==> src/rtl/muldiv_unit.sv <==
// Iterative radix-2 multiply / restoring divide unit with architectural HI/LO registers.
// Signed and unsigned forms of both operations; operations can be aborted while in flight.
module muldiv_unit #(
    parameter int WIDTH = 32
) (
    input  logic             clk,
    input  logic             rst,
    input  logic             start,
    input  logic [1:0]       op,
    input  logic [WIDTH-1:0] a,
    input  logic [WIDTH-1:0] b,
    input  logic             abort,
    input  logic             wr_hi,
    input  logic             wr_lo,
    input  logic [WIDTH-1:0] wd,
    input  logic             hi0_lo1_sel,
    output logic [WIDTH-1:0] rd_data,
    output logic             busy,
    output logic             done,
    output logic             div_zero
);

    localparam int CW = (WIDTH > 2) ? $clog2(WIDTH) : 1;

    typedef enum logic [1:0] {
        S_IDLE = 2'd0,
        S_RUN  = 2'd1,
        S_FIX  = 2'd2
    } state_t;

    state_t               state_q, state_d;
    logic [CW-1:0]        cnt_q, cnt_d;
    logic [2*WIDTH-1:0]   acc_q, acc_d;
    logic [WIDTH-1:0]     dsr_q, dsr_d;
    logic [WIDTH-1:0]     a_raw_q, a_raw_d;
    logic                 is_div_q, is_div_d;
    logic                 neg_res_q, neg_res_d;
    logic                 neg_rem_q, neg_rem_d;
    logic                 bzero_q, bzero_d;
    logic [WIDTH-1:0]     hi_q, hi_d;
    logic [WIDTH-1:0]     lo_q, lo_d;
    logic                 busy_q, busy_d;
    logic                 done_q, done_d;
    logic                 div_zero_q, div_zero_d;

    logic                 a_neg_s, b_neg_s;
    logic [WIDTH-1:0]     a_mag_s, b_mag_s;
    logic [WIDTH:0]       mul_sum_s;
    logic [WIDTH:0]       div_diff_s;
    logic [2*WIDTH-1:0]   product_s;
    logic [WIDTH-1:0]     quo_s, rem_s;

    // Operand magnitudes and per-iteration datapath arithmetic.
    always_comb begin
        a_neg_s    = op[0] & a[WIDTH-1];
        b_neg_s    = op[0] & b[WIDTH-1];
        a_mag_s    = a_neg_s ? (-a) : a;
        b_mag_s    = b_neg_s ? (-b) : b;
        // acc holds {partial product, remaining multiplier} or {remainder, dividend/quotient}.
        mul_sum_s  = {1'b0, acc_q[2*WIDTH-1:WIDTH]}
                   + {1'b0, (acc_q[0] ? dsr_q : {WIDTH{1'b0}})};
        div_diff_s = {acc_q[2*WIDTH-1:WIDTH], acc_q[WIDTH-1]} - {1'b0, dsr_q};
        product_s  = neg_res_q ? (-acc_q) : acc_q;
        quo_s      = neg_res_q ? (-acc_q[WIDTH-1:0]) : acc_q[WIDTH-1:0];
        rem_s      = neg_rem_q ? (-acc_q[2*WIDTH-1:WIDTH]) : acc_q[2*WIDTH-1:WIDTH];
    end

    // Next-state and register-update logic for the FSM and HI/LO.
    always_comb begin
        state_d    = state_q;
        cnt_d      = cnt_q;
        acc_d      = acc_q;
        dsr_d      = dsr_q;
        a_raw_d    = a_raw_q;
        is_div_d   = is_div_q;
        neg_res_d  = neg_res_q;
        neg_rem_d  = neg_rem_q;
        bzero_d    = bzero_q;
        hi_d       = hi_q;
        lo_d       = lo_q;
        done_d     = 1'b0;
        div_zero_d = div_zero_q;

        case (state_q)
            S_IDLE: begin
                if (abort) begin
                    state_d = S_IDLE;
                end else if (start) begin
                    state_d   = S_RUN;
                    cnt_d     = {CW{1'b0}};
                    is_div_d  = op[1];
                    neg_res_d = a_neg_s ^ b_neg_s;
                    neg_rem_d = a_neg_s;
                    bzero_d   = (b == {WIDTH{1'b0}});
                    a_raw_d   = a;
                    acc_d     = {{WIDTH{1'b0}}, (op[1] ? a_mag_s : b_mag_s)};
                    dsr_d     = op[1] ? b_mag_s : a_mag_s;
                end else begin
                    if (wr_hi) begin
                        hi_d = wd;
                    end else begin
                        hi_d = hi_q;
                    end
                    if (wr_lo) begin
                        lo_d = wd;
                    end else begin
                        lo_d = lo_q;
                    end
                end
            end
            S_RUN: begin
                if (abort) begin
                    state_d = S_IDLE;
                end else begin
                    if (!is_div_q) begin
                        acc_d = {mul_sum_s, acc_q[WIDTH-1:1]};
                    end else if (!div_diff_s[WIDTH]) begin
                        acc_d = {div_diff_s[WIDTH-1:0], acc_q[WIDTH-2:0], 1'b1};
                    end else begin
                        acc_d = {acc_q[2*WIDTH-2:0], 1'b0};
                    end
                    cnt_d = cnt_q + {{(CW-1){1'b0}}, 1'b1};
                    if (cnt_q == CW'(WIDTH - 1)) begin
                        state_d = S_FIX;
                    end else begin
                        state_d = S_RUN;
                    end
                end
            end
            S_FIX: begin
                state_d = S_IDLE;
                if (abort) begin
                    done_d = 1'b0;
                end else begin
                    done_d = 1'b1;
                    if (!is_div_q) begin
                        hi_d       = product_s[2*WIDTH-1:WIDTH];
                        lo_d       = product_s[WIDTH-1:0];
                        div_zero_d = 1'b0;
                    end else if (bzero_q) begin
                        hi_d       = a_raw_q;
                        lo_d       = {WIDTH{1'b1}};
                        div_zero_d = 1'b1;
                    end else begin
                        hi_d       = rem_s;
                        lo_d       = quo_s;
                        div_zero_d = 1'b0;
                    end
                end
            end
            default: begin
                state_d = S_IDLE;
            end
        endcase

        busy_d = (state_d != S_IDLE);
    end

    // State, datapath and architectural registers.
    always_ff @(posedge clk or negedge rst) begin
        if (!rst) begin
            state_q    <= S_IDLE;
            cnt_q      <= {CW{1'b0}};
            acc_q      <= {(2*WIDTH){1'b0}};
            dsr_q      <= {WIDTH{1'b0}};
            a_raw_q    <= {WIDTH{1'b0}};
            is_div_q   <= 1'b0;
            neg_res_q  <= 1'b0;
            neg_rem_q  <= 1'b0;
            bzero_q    <= 1'b0;
            hi_q       <= {WIDTH{1'b0}};
            lo_q       <= {WIDTH{1'b0}};
            busy_q     <= 1'b0;
            done_q     <= 1'b0;
            div_zero_q <= 1'b0;
        end else begin
            state_q    <= state_d;
            cnt_q      <= cnt_d;
            acc_q      <= acc_d;
            dsr_q      <= dsr_d;
            a_raw_q    <= a_raw_d;
            is_div_q   <= is_div_d;
            neg_res_q  <= neg_res_d;
            neg_rem_q  <= neg_rem_d;
            bzero_q    <= bzero_d;
            hi_q       <= hi_d;
            lo_q       <= lo_d;
            busy_q     <= busy_d;
            done_q     <= done_d;
            div_zero_q <= div_zero_d;
        end
    end

    assign rd_data  = hi0_lo1_sel ? lo_q : hi_q;
    assign busy     = busy_q;
    assign done     = done_q;
    assign div_zero = div_zero_q;

endmodule

==> config.mk <==
export PLATFORM = asap7
export DESIGN_NAME = muldiv_unit
export DESIGN_NICKNAME = d
export VERILOG_FILES = /design/src/rtl/muldiv_unit.sv
export SDC_FILE = /design/constraint.sdc
export NUM_CORES = 1
export LEC_CHECK = 0
export ABC_AREA = 1
export BUFFER_PORTS_ARGS = -buffer_cell BUFx2_ASAP7_75t_R
export CAP_MARGIN = 25
export CORE_UTILIZATION = 57
export CORNER = TC
export DETAILED_ROUTE_END_ITERATION = 7
export PLACE_DENSITY = 0.8
export SLEW_MARGIN = 40
export SYNTH_ARGS = -nofsm -noshare
export SYNTH_HDL_FRONTEND = slang
export SYNTH_SLANG_ARGS = --single-unit
==> constraint.sdc <==
# times in ps, capacitances in fF
create_clock -name clk -period 390 [get_ports clk]
set_clock_uncertainty 10 [all_clocks]
set_input_delay 39 -clock clk [delete_from_list [all_inputs] [get_ports clk]]
set_output_delay 39 -clock clk [all_outputs]
set_load 5 [all_outputs]
==> results of run 1 <==
==> routing by layer <==
metal  vias to the layer above  track usage  share of wire
M1                       12034            -              -
M2                       17592       0.3939           0.29
M3                        3368       0.3525           0.48
M4                         375      0.05947           0.18
M5                          10      0.05175          0.052
M6                           2            0        0.00017
M7                           -            0              0
==> cell type report <==
type	count	area (um^2)
multi-input combinational	2452	261.4
inverter	383	17.34
tie	206	9.010
clock buffer	17	4.578
tap	236	6.882
clock inverter	7	1.283
timing repair buffer	809	71.60
fill	3229	195.3
sequential	206	78.09
==> worst max-delay path, cell delays in order (launching register included) <==
cell,delay [ps]
DFFASRHQNx1_ASAP7_75t_R,67
BUFx6f_ASAP7_75t_R,28
BUFx12f_ASAP7_75t_R,21
NOR2x2_ASAP7_75t_R,14
NAND2x2_ASAP7_75t_R,12
FAx1_ASAP7_75t_R,29
AOI211x1_ASAP7_75t_R,39
NOR2x1_ASAP7_75t_R,28
AOI21x1_ASAP7_75t_R,19
OAI21x1_ASAP7_75t_R,28
NAND2x1_ASAP7_75t_R,15
OAI21x1_ASAP7_75t_R,17
OAI21x1_ASAP7_75t_R,14
NOR2x1_ASAP7_75t_R,22
OAI21x1_ASAP7_75t_R,15
NAND2x1_ASAP7_75t_R,16
==> metrics by stage <==
step,utilization,setup TNS (ps)
global placement,0.6567,-119.3
CTS,0.6872,-335.1
floorplan,-,-621.3
finish,0.6975,-882.0
detailed placement,0.6567,-269.3
global route,0.6975,-1245
==> repair_timing <==
item                                   4_1_cts  5_1_grt
pin swaps                                   17       78
endpoints found under the hold margin      177        1
setup endpoints to repair                   40       69
cloned                                       0        4
setup buffers                                8       35
hold buffers                               169        1
==> cell families (layout without fill, tap and decap cells) <==
group | count (synthesis) | in the layout
AO/OA/AOI/OAI | 1100 | 1100
XOR/XNOR | 200 | 200
adder cells (fa/ha/maj) | 2 | 2
buffers and inverters | 577 | 1216
flip-flops | 206 | 206
other | 1 | 206
AND/OR/NAND/NOR | 1150 | 1150
==> cell usage in the layout, fill, tap and decap left out, types with 17 or more instances in the layout <==
master	instances
AND2x2_ASAP7_75t_R	164
AND3x1_ASAP7_75t_R	77
AND4x1_ASAP7_75t_R	17
AO21x1_ASAP7_75t_R	328
AO221x1_ASAP7_75t_R	22
AOI21x1_ASAP7_75t_R	270
AOI22x1_ASAP7_75t_R	44
BUFx2_ASAP7_75t_R	307
BUFx3_ASAP7_75t_R	431
BUFx6f_ASAP7_75t_R	59
DFFASRHQNx1_ASAP7_75t_R	206
INVx1_ASAP7_75t_R	346
INVx2_ASAP7_75t_R	34
NAND2x1_ASAP7_75t_R	334
NAND2x2_ASAP7_75t_R	26
NAND3x1_ASAP7_75t_R	35
NOR2x1_ASAP7_75t_R	399
NOR2x2_ASAP7_75t_R	24
NOR3x1_ASAP7_75t_R	18
OA21x2_ASAP7_75t_R	130
OAI21x1_ASAP7_75t_R	279
OR3x1_ASAP7_75t_R	28
TIEHIx1_ASAP7_75t_R	206
XNOR2x2_ASAP7_75t_R	27
XOR2x2_ASAP7_75t_R	171
==> power by group through the flow <==
stage	combinational, W	sequential, W	clock [W]
final	0.00537	0.000990	0.000519
after global routing	0.00551	0.000993	0.000535
after CTS	0.00510	0.000980	0.000516
after detailed placement	0.00500	0.000991	0
after global placement	0.00496	0.000988	0
after floorplan	0.00379	0.000917	0
==> flip-flops by register name, indices dropped and copies added (netlist names), 2 cells and up <==
| signal | cells |
|---|---|
| a_raw_q | 32 |
| hi_q | 32 |
| state_q | 2 |
| dsr_q | 32 |
| cnt_q | 5 |
| acc_q | 64 |
| lo_q | 32 |
==> worst min path at each step <==
stage	from	slack, ps	cells after the start	end
2_1_floorplan	rst	8	0	a_raw_q[0]
3_3_place_gp	rst	44	1	acc_q[45]
3_5_place_dp	rst	43	1	acc_q[45]
4_1_cts	b[27]	0.06	4	dsr_q[27]
5_1_grt	a[19]	0.5	4	a_raw_q[19]
6_report	b[27]	1	4	dsr_q[27]
==> run summary, run 1 <==
The proportion of register bits with asynchronous set or reset after synthesis works out to 1.000. The run finished, with violations left. The clock net sink count was 206. The adder and majority gate portion of the synthesized area was 0.001100.

Combinational family with the most area after synthesis: compound AO/OA/AOI/OAI gates. The slack of the worst reg-to-reg path is -35 ps, and the number of top-level design ports is 140. The clock passes through at most 3 buffers. Setup violations remaining at the end of the flow were counted as 50. Launching point of the worst reg2reg path: acc_q[0].

Dividing total power by cell area gives a power density of 15270 nW/um^2. The flip-flop and latch count after synthesis is 206, and the placeable core region is 645.5 um^2. Dividing the detail-routed wire length by the instance count gives 2.655 um. Sorting the synthesized cells by area gives the leading types as DFFASRHQNx1_ASAP7_75t_R 21%, NOR2x1_ASAP7_75t_R 9.7%, OAI21x1_ASAP7_75t_R 8.8%. At the pin with the least slew margin, the transition time is 231.1 ps. The largest total area in the synthesized netlist belongs to DFFASRHQNx1_ASAP7_75t_R. Across the run, the number of max-cap violations was 0.

The tools report the clock insertion delay at the later pin of the skew report as 89 ps. The share of synthesized area occupied by flip-flops and latches is 0.2105. The critical path ends at acc_q[49].

The mapped netlist covers 371.0 um^2. The sort of element at the end of the critical path was a register. After synthesis, the most frequently instantiated cells are 413 x NOR2x1_ASAP7_75t_R, 356 x INVx1_ASAP7_75t_R, 347 x NAND2x1_ASAP7_75t_R. The number of non-filler instances in the completed layout is 4316, and the total track usage is 0.1752. After clock tree synthesis, the clock-pin slew on the worst setup and hold paths is 20 ps. The endpoint identified for the worst register-to-register timing path is acc_q[49].

For the worst setup path, the data required time is 444 ps. The switching share of power came out at 0.4916. The tools report the area of all placed cells without fillers as 450.2 um^2. The sequential power share was 0.144; the wire length on M3 was 5510 um. Tracing the worst setup path back leads to its startpoint at acc_q[0]. For the starting utilization of the core area, the log shows 0.5747. The overall die width came out at 27.51 um.

Cell internal power was estimated by the tool at 0.003495 W. TritonCTS built the clock tree. The max-slew headroom at the worst pin was 0.2779. The cell leakage power was 369.8 nW; the number of pins with negative max-slew slack in the final report was 0.

Summed over all layers, the global routing overflow is 0. For the CTS buffer count, the log shows 14. The detailed router put a total of 3341 um of wire on M2.

The total number of vias was 33381. The routed design could run at a clock period as short as 424.6 ps. The tools report the largest voltage drop on the vdd net as 0.006442 V.

In this run, distinct cell masters in the synthesized netlist total 43. The worst setup path is launched from a register. The run gives 0.6711 as the routability congestion estimate. After floorplanning, the core was divided into 94 placement rows. At the end of the flow, the number of nets in the layout was 4179.

The most common cell in the synthesized netlist is NOR2x1_ASAP7_75t_R. The portion of total power attributed to the clock network is 0.075, and the layout overhead on the synthesized area is 21.36%. The amount of wire on M4 after detailed routing was 2009 um; the xor/xnor share of the synthesized area was 0.08654. The fraction of final layout cells with drive strength greater than 1 is 0.3527, and the area enclosed by the die boundary is 756.9 um^2.

Summing all placed instances gives a cell area of 423.9 um^2. Count of synthesis-stage warnings from yosys: 1. The simple-gate share of the synthesized area is 0.2875. Number of antenna diodes: 0.

The run gives 11460 um as the total wire length. The tools report the final-report hold violation count as 0. The die is 27.51 um tall. Based on the critical path, the design can be clocked at up to 2.355 GHz. The run gives 4075 as the number of instances in the placed design.

Setup repair after global routing could not meet its margin everywhere. CTS placed an instance of BUFx8_ASAP7_75t_R at the clock tree root. Hold is met by 1.016 ps.

The analysis attributes to net switching a power of 0.003379 W. The completed layout was analyzed and its total power is 0.006875 W. The final reports fail on setup timing. The run gives 1 as the H-tree level count.

The worst hold path belongs to the class in2reg. In the synthesized netlist, the number of instances is 3236. The area share of the largest cell type after synthesis was 0.2105. The length in cells of the worst reg-to-reg path works out to 15. At the placement stage, the worst setup path has a slack of -16.35 ps. A synthesized cell averages 0.1146 um^2. For the post-detailed-route DRC marker count, the log shows 0. The share of the synthesized area in compound gates (AO/OA/AOI/OAI) was 0.3227; the HPWL after detailed placement was 9071 um. Via count of the first global-routing pass: 28725. Proportion of power drawn by combinational gates: 0.780. The critical path arrival is 479 ps, and the maximum number of pins on one net before global-route repair is 83. Of all nets on the critical path, the largest fanout is 6. The final worst-path setup slack came out at -34.63 ps.

In the synthesized netlist the dominant register cell turns out to be DFFASRHQNx1_ASAP7_75t_R. Buffers placed on the I/O ports in this run total 139. The first TritonRoute pass finished after 6 iterations.

After detailed routing, the number of vias per cell comes to 7.734. The first-pass GRT wire length came out at 16560 um. After the first detailed-routing iteration, the DRC count stood at 712. The critical path is of the reg2reg type. Share of the clock period used by the worst path after layout: 1.089. The detail route stage leaves a number of antenna-violating nets equal to 0.
No activity file was read; power rests on OpenSTA's default activity.
==> run 2, diff against run 1 <==
TNS_END_PERCENT = 1   (was unset)
==> run 2 against run 1 <==
The flow still finishes with violations (setup timing). Die area unchanged. Global-route usage about the same. Maximum frequency increased by 3.3%. Power decreased by 0.87%. Core utilization decreased by 0.11 points. Sequential power about the same. Wire length decreased by 0.44%. Cell count about the same. Via count decreased by 0.31%. Clock power increased by 1%. Register-to-register slack improved by 13 ps.
==> run summary, run 2 (synthesis results as in run 1) <==
The start-to-end type of the worst setup path is reg2reg. In the layout the commonest cells are 436 x BUFx3_ASAP7_75t_R, 396 x NOR2x1_ASAP7_75t_R, 344 x INVx1_ASAP7_75t_R. The final reports fail on setup timing. Prior to clock tree synthesis, the placed netlist has a worst setup slack of -23.02 ps. Counting the buffers created by CTS gives 14. VDD sags by at most 0.006447 V.

Entering global routing, the biggest net connects 86 pins. The power density relative to cell area works out to 15160 nW/um^2. acc_q holds more flip-flops than any other register.

The overall die width was 27.51 um. The tools report the number of pins with negative max-slew slack in the final report as 0. TritonCTS built the clock tree. STA classifies the critical path endpoint as a register. Setup violations remaining at the end of the flow were counted as 39. STA puts the critical path data arrival time at 470 ps. The final worst-path setup slack was -21.26 ps; the required time of the critical path was 449 ps. The area enclosed by the die boundary is 756.9 um^2, and the maximum fanout encountered on the critical timing path is 15. The logs give 3 for the worst-case clock buffer depth and 6 for the first-pass detailed-route iteration total.

Height of the chip: 27.51 um. The placeable core region is 645.5 um^2, and the number of buffers inserted by port buffering is 139. The type of the most critical hold path is in2reg. The cell at the root of the clock tree was BUFx8_ASAP7_75t_R.

The tools report the first-pass GRT wire length as 16550 um. The number of routed nets with antenna violations came out at 0. The routability congestion estimate was 0.6722. The net count of the finished layout is 4182.

Leaving out fill and tap cells, the most frequent cell in the layout is BUFx3_ASAP7_75t_R. For this run, design rule violations remaining after detail routing come to 0. The total wire length is 11410 um. The final-report hold violation count was 0. The fraction of final layout cells with drive strength greater than 1 is 0.3532, and the number of non-filler instances in the completed layout is 4319. Setup repair after global routing could not meet its margin everywhere.

The run finished, with violations left. The HPWL after detailed placement is 9079 um. The minimum period implied by the final worst setup slack was 411.3 ps; the detailed router's first-iteration violation count was 739. The clock drives 206 sinks. The repair_antennas step left the layout with diodes totalling 0. Clock latency on the worst-skew pair, taken at its later pin, is 90 ps. The logs give 0 for the global-route congestion overflow total and 0.006815 W for the total design power. For the via count of the first global-routing pass, the log shows 28898. The logs give 33279 for the total number of vias and 0 for the number of maximum-capacitance violations. The final standard cell utilization of the core is 0.6964, and the cell leakage power is 369.1 nW. STA classifies the critical path startpoint as a register. The maximum clock frequency is 2.432 GHz, and the share of the clock period used by the worst path after layout is 1.055. Dividing the detail-routed via count by the number of cells gives 7.705. H-tree level count: 1. The row count was 94; the total track usage was 0.1752. The number of flip-flops in the largest register was 64; the clock transition at the registers of the reported paths was 17 ps. The transition time at the pin with the least slew margin was 210.2 ps. The routed length per instance is 2.642 um, and the number of instances in the placed design is 4101. The max-slew headroom at the worst pin was 0.3431. For the starting utilization of the core area, the log shows 0.5747. From synthesis to final layout, the design area changed by 21.17%. For this design the top-level I/O count stands at 140.
run 2: power breakdown:
group / switching (W) / total, W / internal [W]
combinational: 0.00289 / 0.00530 / 0.00241
sequential: 0.000207 / 0.000990 / 0.000783
clock: 0.000252 / 0.000525 / 0.000272
run 2: layout make-up:
cell class / instances / area [um^2]
Multi-Input combinational cell: 2452 / 261.1
Fill cell: 3250 / 196.0
Sequential cell: 206 / 78.09
Timing Repair Buffer: 812 / 71.14
Inverter: 383 / 17.36
Tie cell: 206 / 9.010
Tap cell: 236 / 6.882
Clock buffer: 20 / 4.957
Clock inverter: 4 / 0.9331
run 2: per-stage QoR:
step	cell area, um^2	hold WS, ps	setup TNS (ps)
after detailed placement	426.1	40.12	-315.4
after global routing	449.5	1.222	-843.0
final	449.5	3.474	-456.6
after global placement	426.1	40.67	-210.4
after floorplan	380.2	7.837	-637.8
after CTS	445.8	0.2906	-186.2
run 2: path summary, 6_finish.rpt:
| check | from | endpoint | slack [ps] | depth (start not counted) |
|---|---|---|---|---|
| max | acc_q[0] | acc_q[54] | -21 | 15 |
| min | b[17] | dsr_q[17] | 3 | 3 |
| max reg2reg | acc_q[0] | acc_q[54] | -21 | 15 |
| min reg2reg | lo_q[20] | lo_q[20] | 49 | 1 |
| max in group asynchronous | rst | a_raw_q[11] | 295 | 4 |
| min in group asynchronous | rst | dsr_q[11] | 4 | 4 |
run 2: per-layer routing:
layer  track usage  vias up  routed length, um
M7        0.001687        -                 12
M6               0        2                  2
M5         0.05580        4                605
M4         0.06271      332               2039
M3          0.3481     3308               5377
M2          0.3916    17591               3373
M1               -    12042                  -
run 2: worst max-delay path, cell delays in order, from the launching register on:
cell and delay, ps:
DFFASRHQNx1_ASAP7_75t_R 60, BUFx6f_ASAP7_75t_R 27, BUFx12f_ASAP7_75t_R 22, BUFx3_ASAP7_75t_R 26, NOR2x2_ASAP7_75t_R 15, BUFx3_ASAP7_75t_R 21
NOR2x1_ASAP7_75t_R 11, AO21x1_ASAP7_75t_R 34, OAI21x1_ASAP7_75t_R 23, OAI21x1_ASAP7_75t_R 22, AOI21x1_ASAP7_75t_R 26, NOR2x1_ASAP7_75t_R 22
AND2x2_ASAP7_75t_R 25, NOR2x1_ASAP7_75t_R 13, AOI21x1_ASAP7_75t_R 11, OAI21x1_ASAP7_75t_R 13
run 2: repair_timing:
action,CTS,global route
hold buffers,163,0
gates resized for setup,23,26
pin swaps,23,34
gates cloned,0,0
endpoints found under the hold margin,156,0
setup endpoints to repair,30,57
setup buffers,9,22
==> run 3, diff against run 2 <==
--- a/config.mk
+++ b/config.mk
@@ -7,9 +7,9 @@
 export LEC_CHECK = 0
 export ABC_AREA = 1
-export BUFFER_PORTS_ARGS = -buffer_cell BUFx2_ASAP7_75t_R
 export CAP_MARGIN = 25
-export CORE_UTILIZATION = 57
+export CORE_UTILIZATION = 59
 export CORNER = TC
 export DETAILED_ROUTE_END_ITERATION = 7
+export DONT_BUFFER_PORTS = 1
 export PLACE_DENSITY = 0.8
 export SLEW_MARGIN = 40
--- a/constraint.sdc
+++ b/constraint.sdc
@@ -4,3 +4,3 @@
 set_input_delay 39 -clock clk [delete_from_list [all_inputs] [get_ports clk]]
 set_output_delay 39 -clock clk [all_outputs]
-set_load 5 [all_outputs]
+set_load 2 [all_outputs]
==> run 3 against run 2 <==
The run still ends with setup timing unresolved. Wire length is 4.7% higher. Setup slack worse by 17 ps. Die area is 3.1% lower. Combinational power is 2% lower. Clock power is 3% lower. Cell count is 1.4% lower. Largest power group unchanged. Core utilization is 2.2 points higher.
==> run summary, run 3 (synthesis results as in run 1) <==
The post-detailed-route DRC marker count is 0. The net switching power of the design came out at 0.003317 W. The sort of element at the end of the critical path was a register. The number of buffers inserted by port buffering is 0. The logs give 0.5974 for the starting utilization of the core area and 11950 um for the total wire length. Based on the critical path, the design can be clocked at up to 2.336 GHz. After clock tree synthesis, the clock-pin slew on the worst setup and hold paths is 16 ps. The worst hold path belongs to the class in2reg. The via count of the first global-routing pass came out at 30376. The worst setup path is of the reg2reg kind. The most common cell after layout, fill and taps aside was BUFx3_ASAP7_75t_R.

The cell leakage power came out at 366.8 nW. The final-report hold violation count was 0; the routed length per instance was 2.806 um. The first-pass GRT wire length is 17370 um. The worst hold-check slack was 2.471 ps; the final-layout setup total negative slack was -1316 ps. The launching element type of the critical path was a register.

The run gives 0.006605 V as the largest voltage drop on the vdd net. The tools report the critical path arrival as 480 ps. At the pin with the least slew margin, the transition time is 284.6 ps.

In this run the power density over the cells is 15060 nW/um^2. For this run, the number of standard cells in the final layout without fillers is 4258. The run gives 0.076 as the portion of total power attributed to the clock network. For this design, the sink count on the clock tree is 206. The congestion estimate from routability-driven global placement came to 0.6822.

For the total design power, the log shows 0.006716 W. The placeable core region is 621.1 um^2, and the CTS buffer count is 14. Routed signal wires occupy layers up through M7. The root buffer cell chosen for the clock tree is BUFx8_ASAP7_75t_R.

The run finished, with violations left. Counting flops per register, the top entry is acc_q. The run gives 70 as the number of endpoints failing setup at the final stage.

The checks that failed: setup timing. The sequential power share is 0.147. The number of top-level design ports was 140; the clock insertion delay at the later pin of the skew report was 92 ps. Max-cap violations in this run came to 0. For the area enclosed by the die boundary, the log shows 733.1 um^2. The fraction of final layout cells with drive strength greater than 1 is 0.3486, and the switching share of power is 0.4940. The number of pins with negative max-slew slack in the final report is 0. For the worst setup path, the data required time is 442 ps. The proportion of power drawn by combinational gates is 0.777. In this run the worst path has a maximum fanout of 8. The total overflow left after global routing is 0. The number of vias per cell after detailed routing works out to 8.004. The total number of vias was 34082; the number of antenna diodes was 0.

In the final routing, the length of wire on M2 measures 3293 um. The number of placed instances, taps included, is 3881. After the last flow step, the layout net total stands at 4174. Setup repair after global routing could not meet its margin everywhere. Entering global routing, the biggest net connects 203 pins. The library cells used most frequently in the layout, excluding fill and tap cells, are 420 x BUFx3_ASAP7_75t_R, 398 x NOR2x1_ASAP7_75t_R, 349 x INVx1_ASAP7_75t_R. The first-pass detailed-route iteration total is 5. TritonCTS built the clock tree. The row count was 92; the number of flip-flops in the largest register was 64. For the internal cell power, the log shows 0.003398 W. The routed design uses 2206 um of M4 wire. The logs give 1 for the H-tree level count and 446.0 um^2 for the area of all placed cells without fillers.

The number of routed nets with antenna violations came out at 0. In this run the horizontal extent of the chip is 27.08 um. In this run the vertical extent of the chip is 27.08 um.

The logs give -38.08 ps for the final worst-path setup slack and 5720 um for the wire length on M3. The detailed router's first-iteration violation count came out at 713. Counting along the longest clock path gives a buffer depth of 3.

The run gives 0.1907 as the total track usage. The max-slew headroom at the worst pin is 0.1106. Layout overhead on the synthesized area: 20.23%. The minimum period implied by the final worst setup slack was 428.1 ps; the share of the clock period used by the worst path after layout was 1.098.

The area of placed instances is 411.3 um^2. Detailed placement finished with a half-perimeter wire length of 9191 um.
## run 3: cell type report
cell class / instances / area [um^2]
clock buffers: 18 / 4.607
clock inverters: 5 / 0.9769
fillers: 2791 / 175.0
inverters: 383 / 17.29
multi-input cells: 2452 / 260.6
flip-flops and latches: 206 / 78.09
well taps: 184 / 5.365
tie cells: 206 / 9.010
repair buffers: 804 / 70.14
## run 3: final timing paths
check / startpoint / to / slack, ps / cells after the start
hold / removal: b[17] / acc_q[17] / 2 / 4
setup reg to reg: acc_q[0] / acc_q[54] / -38 / 15
min in group asynchronous: rst / cnt_q[1] / 6 / 5
hold reg to reg: lo_q[16] / lo_q[16] / 49 / 1
max in group asynchronous: rst / acc_q[42] / 246 / 6
setup / recovery: acc_q[0] / acc_q[54] / -38 / 15
## run 3: routing by layer
metal,GRT usage,up-vias
M1,-,12027
M2,0.4082,17962
M3,0.3847,3654
M4,0.07136,427
M5,0.06714,8
M6,0.00008482,4
M7,0.003127,-
## run 3: metrics by stage
stage | worst slack [ps] | utilization
2_1_floorplan | -26.63 | -
3_3_place_gp | -18.41 | 0.6623
3_5_place_dp | -27.11 | 0.6623
4_1_cts | -21.16 | 0.7132
5_1_grt | -42.89 | 0.7182
6_report | -38.08 | 0.7182
## run 3: power groups by stage
stage,Sequential (W),Combinational (W),Clock [W]
after floorplan,0.000917,0.00375,0
after global placement,0.000985,0.00487,0
after detailed placement,0.000990,0.00495,0
after CTS,0.000980,0.00509,0.000501
after global routing,0.000994,0.00535,0.000519
final,0.000990,0.00522,0.000507
## run 3: repair_timing
action | 4_1_cts | 5_1_grt
hold endpoints to repair | 373 | 60
setup buffers | 9 | 11
hold buffers | 330 | 2
endpoints found under the setup margin | 38 | 65
pin swaps | 26 | 31
## run 3: worst max-delay path, stage by stage, from the launching register on
cell	delay [ps]
DFFASRHQNx1_ASAP7_75t_R	59
BUFx6f_ASAP7_75t_R	29
BUFx12f_ASAP7_75t_R	27
NOR2x2_ASAP7_75t_R	14
BUFx6f_ASAP7_75t_R	19
XOR2x2_ASAP7_75t_R	32
NOR2x1_ASAP7_75t_R	14
NAND2x1_ASAP7_75t_R	19
NOR2x1_ASAP7_75t_R	26
OAI21x1_ASAP7_75t_R	32
AOI21x1_ASAP7_75t_R	24
NOR2x1_ASAP7_75t_R	21
OAI21x1_ASAP7_75t_R	13
NOR2x1_ASAP7_75t_R	22
AOI21x1_ASAP7_75t_R	14
OAI21x1_ASAP7_75t_R	14
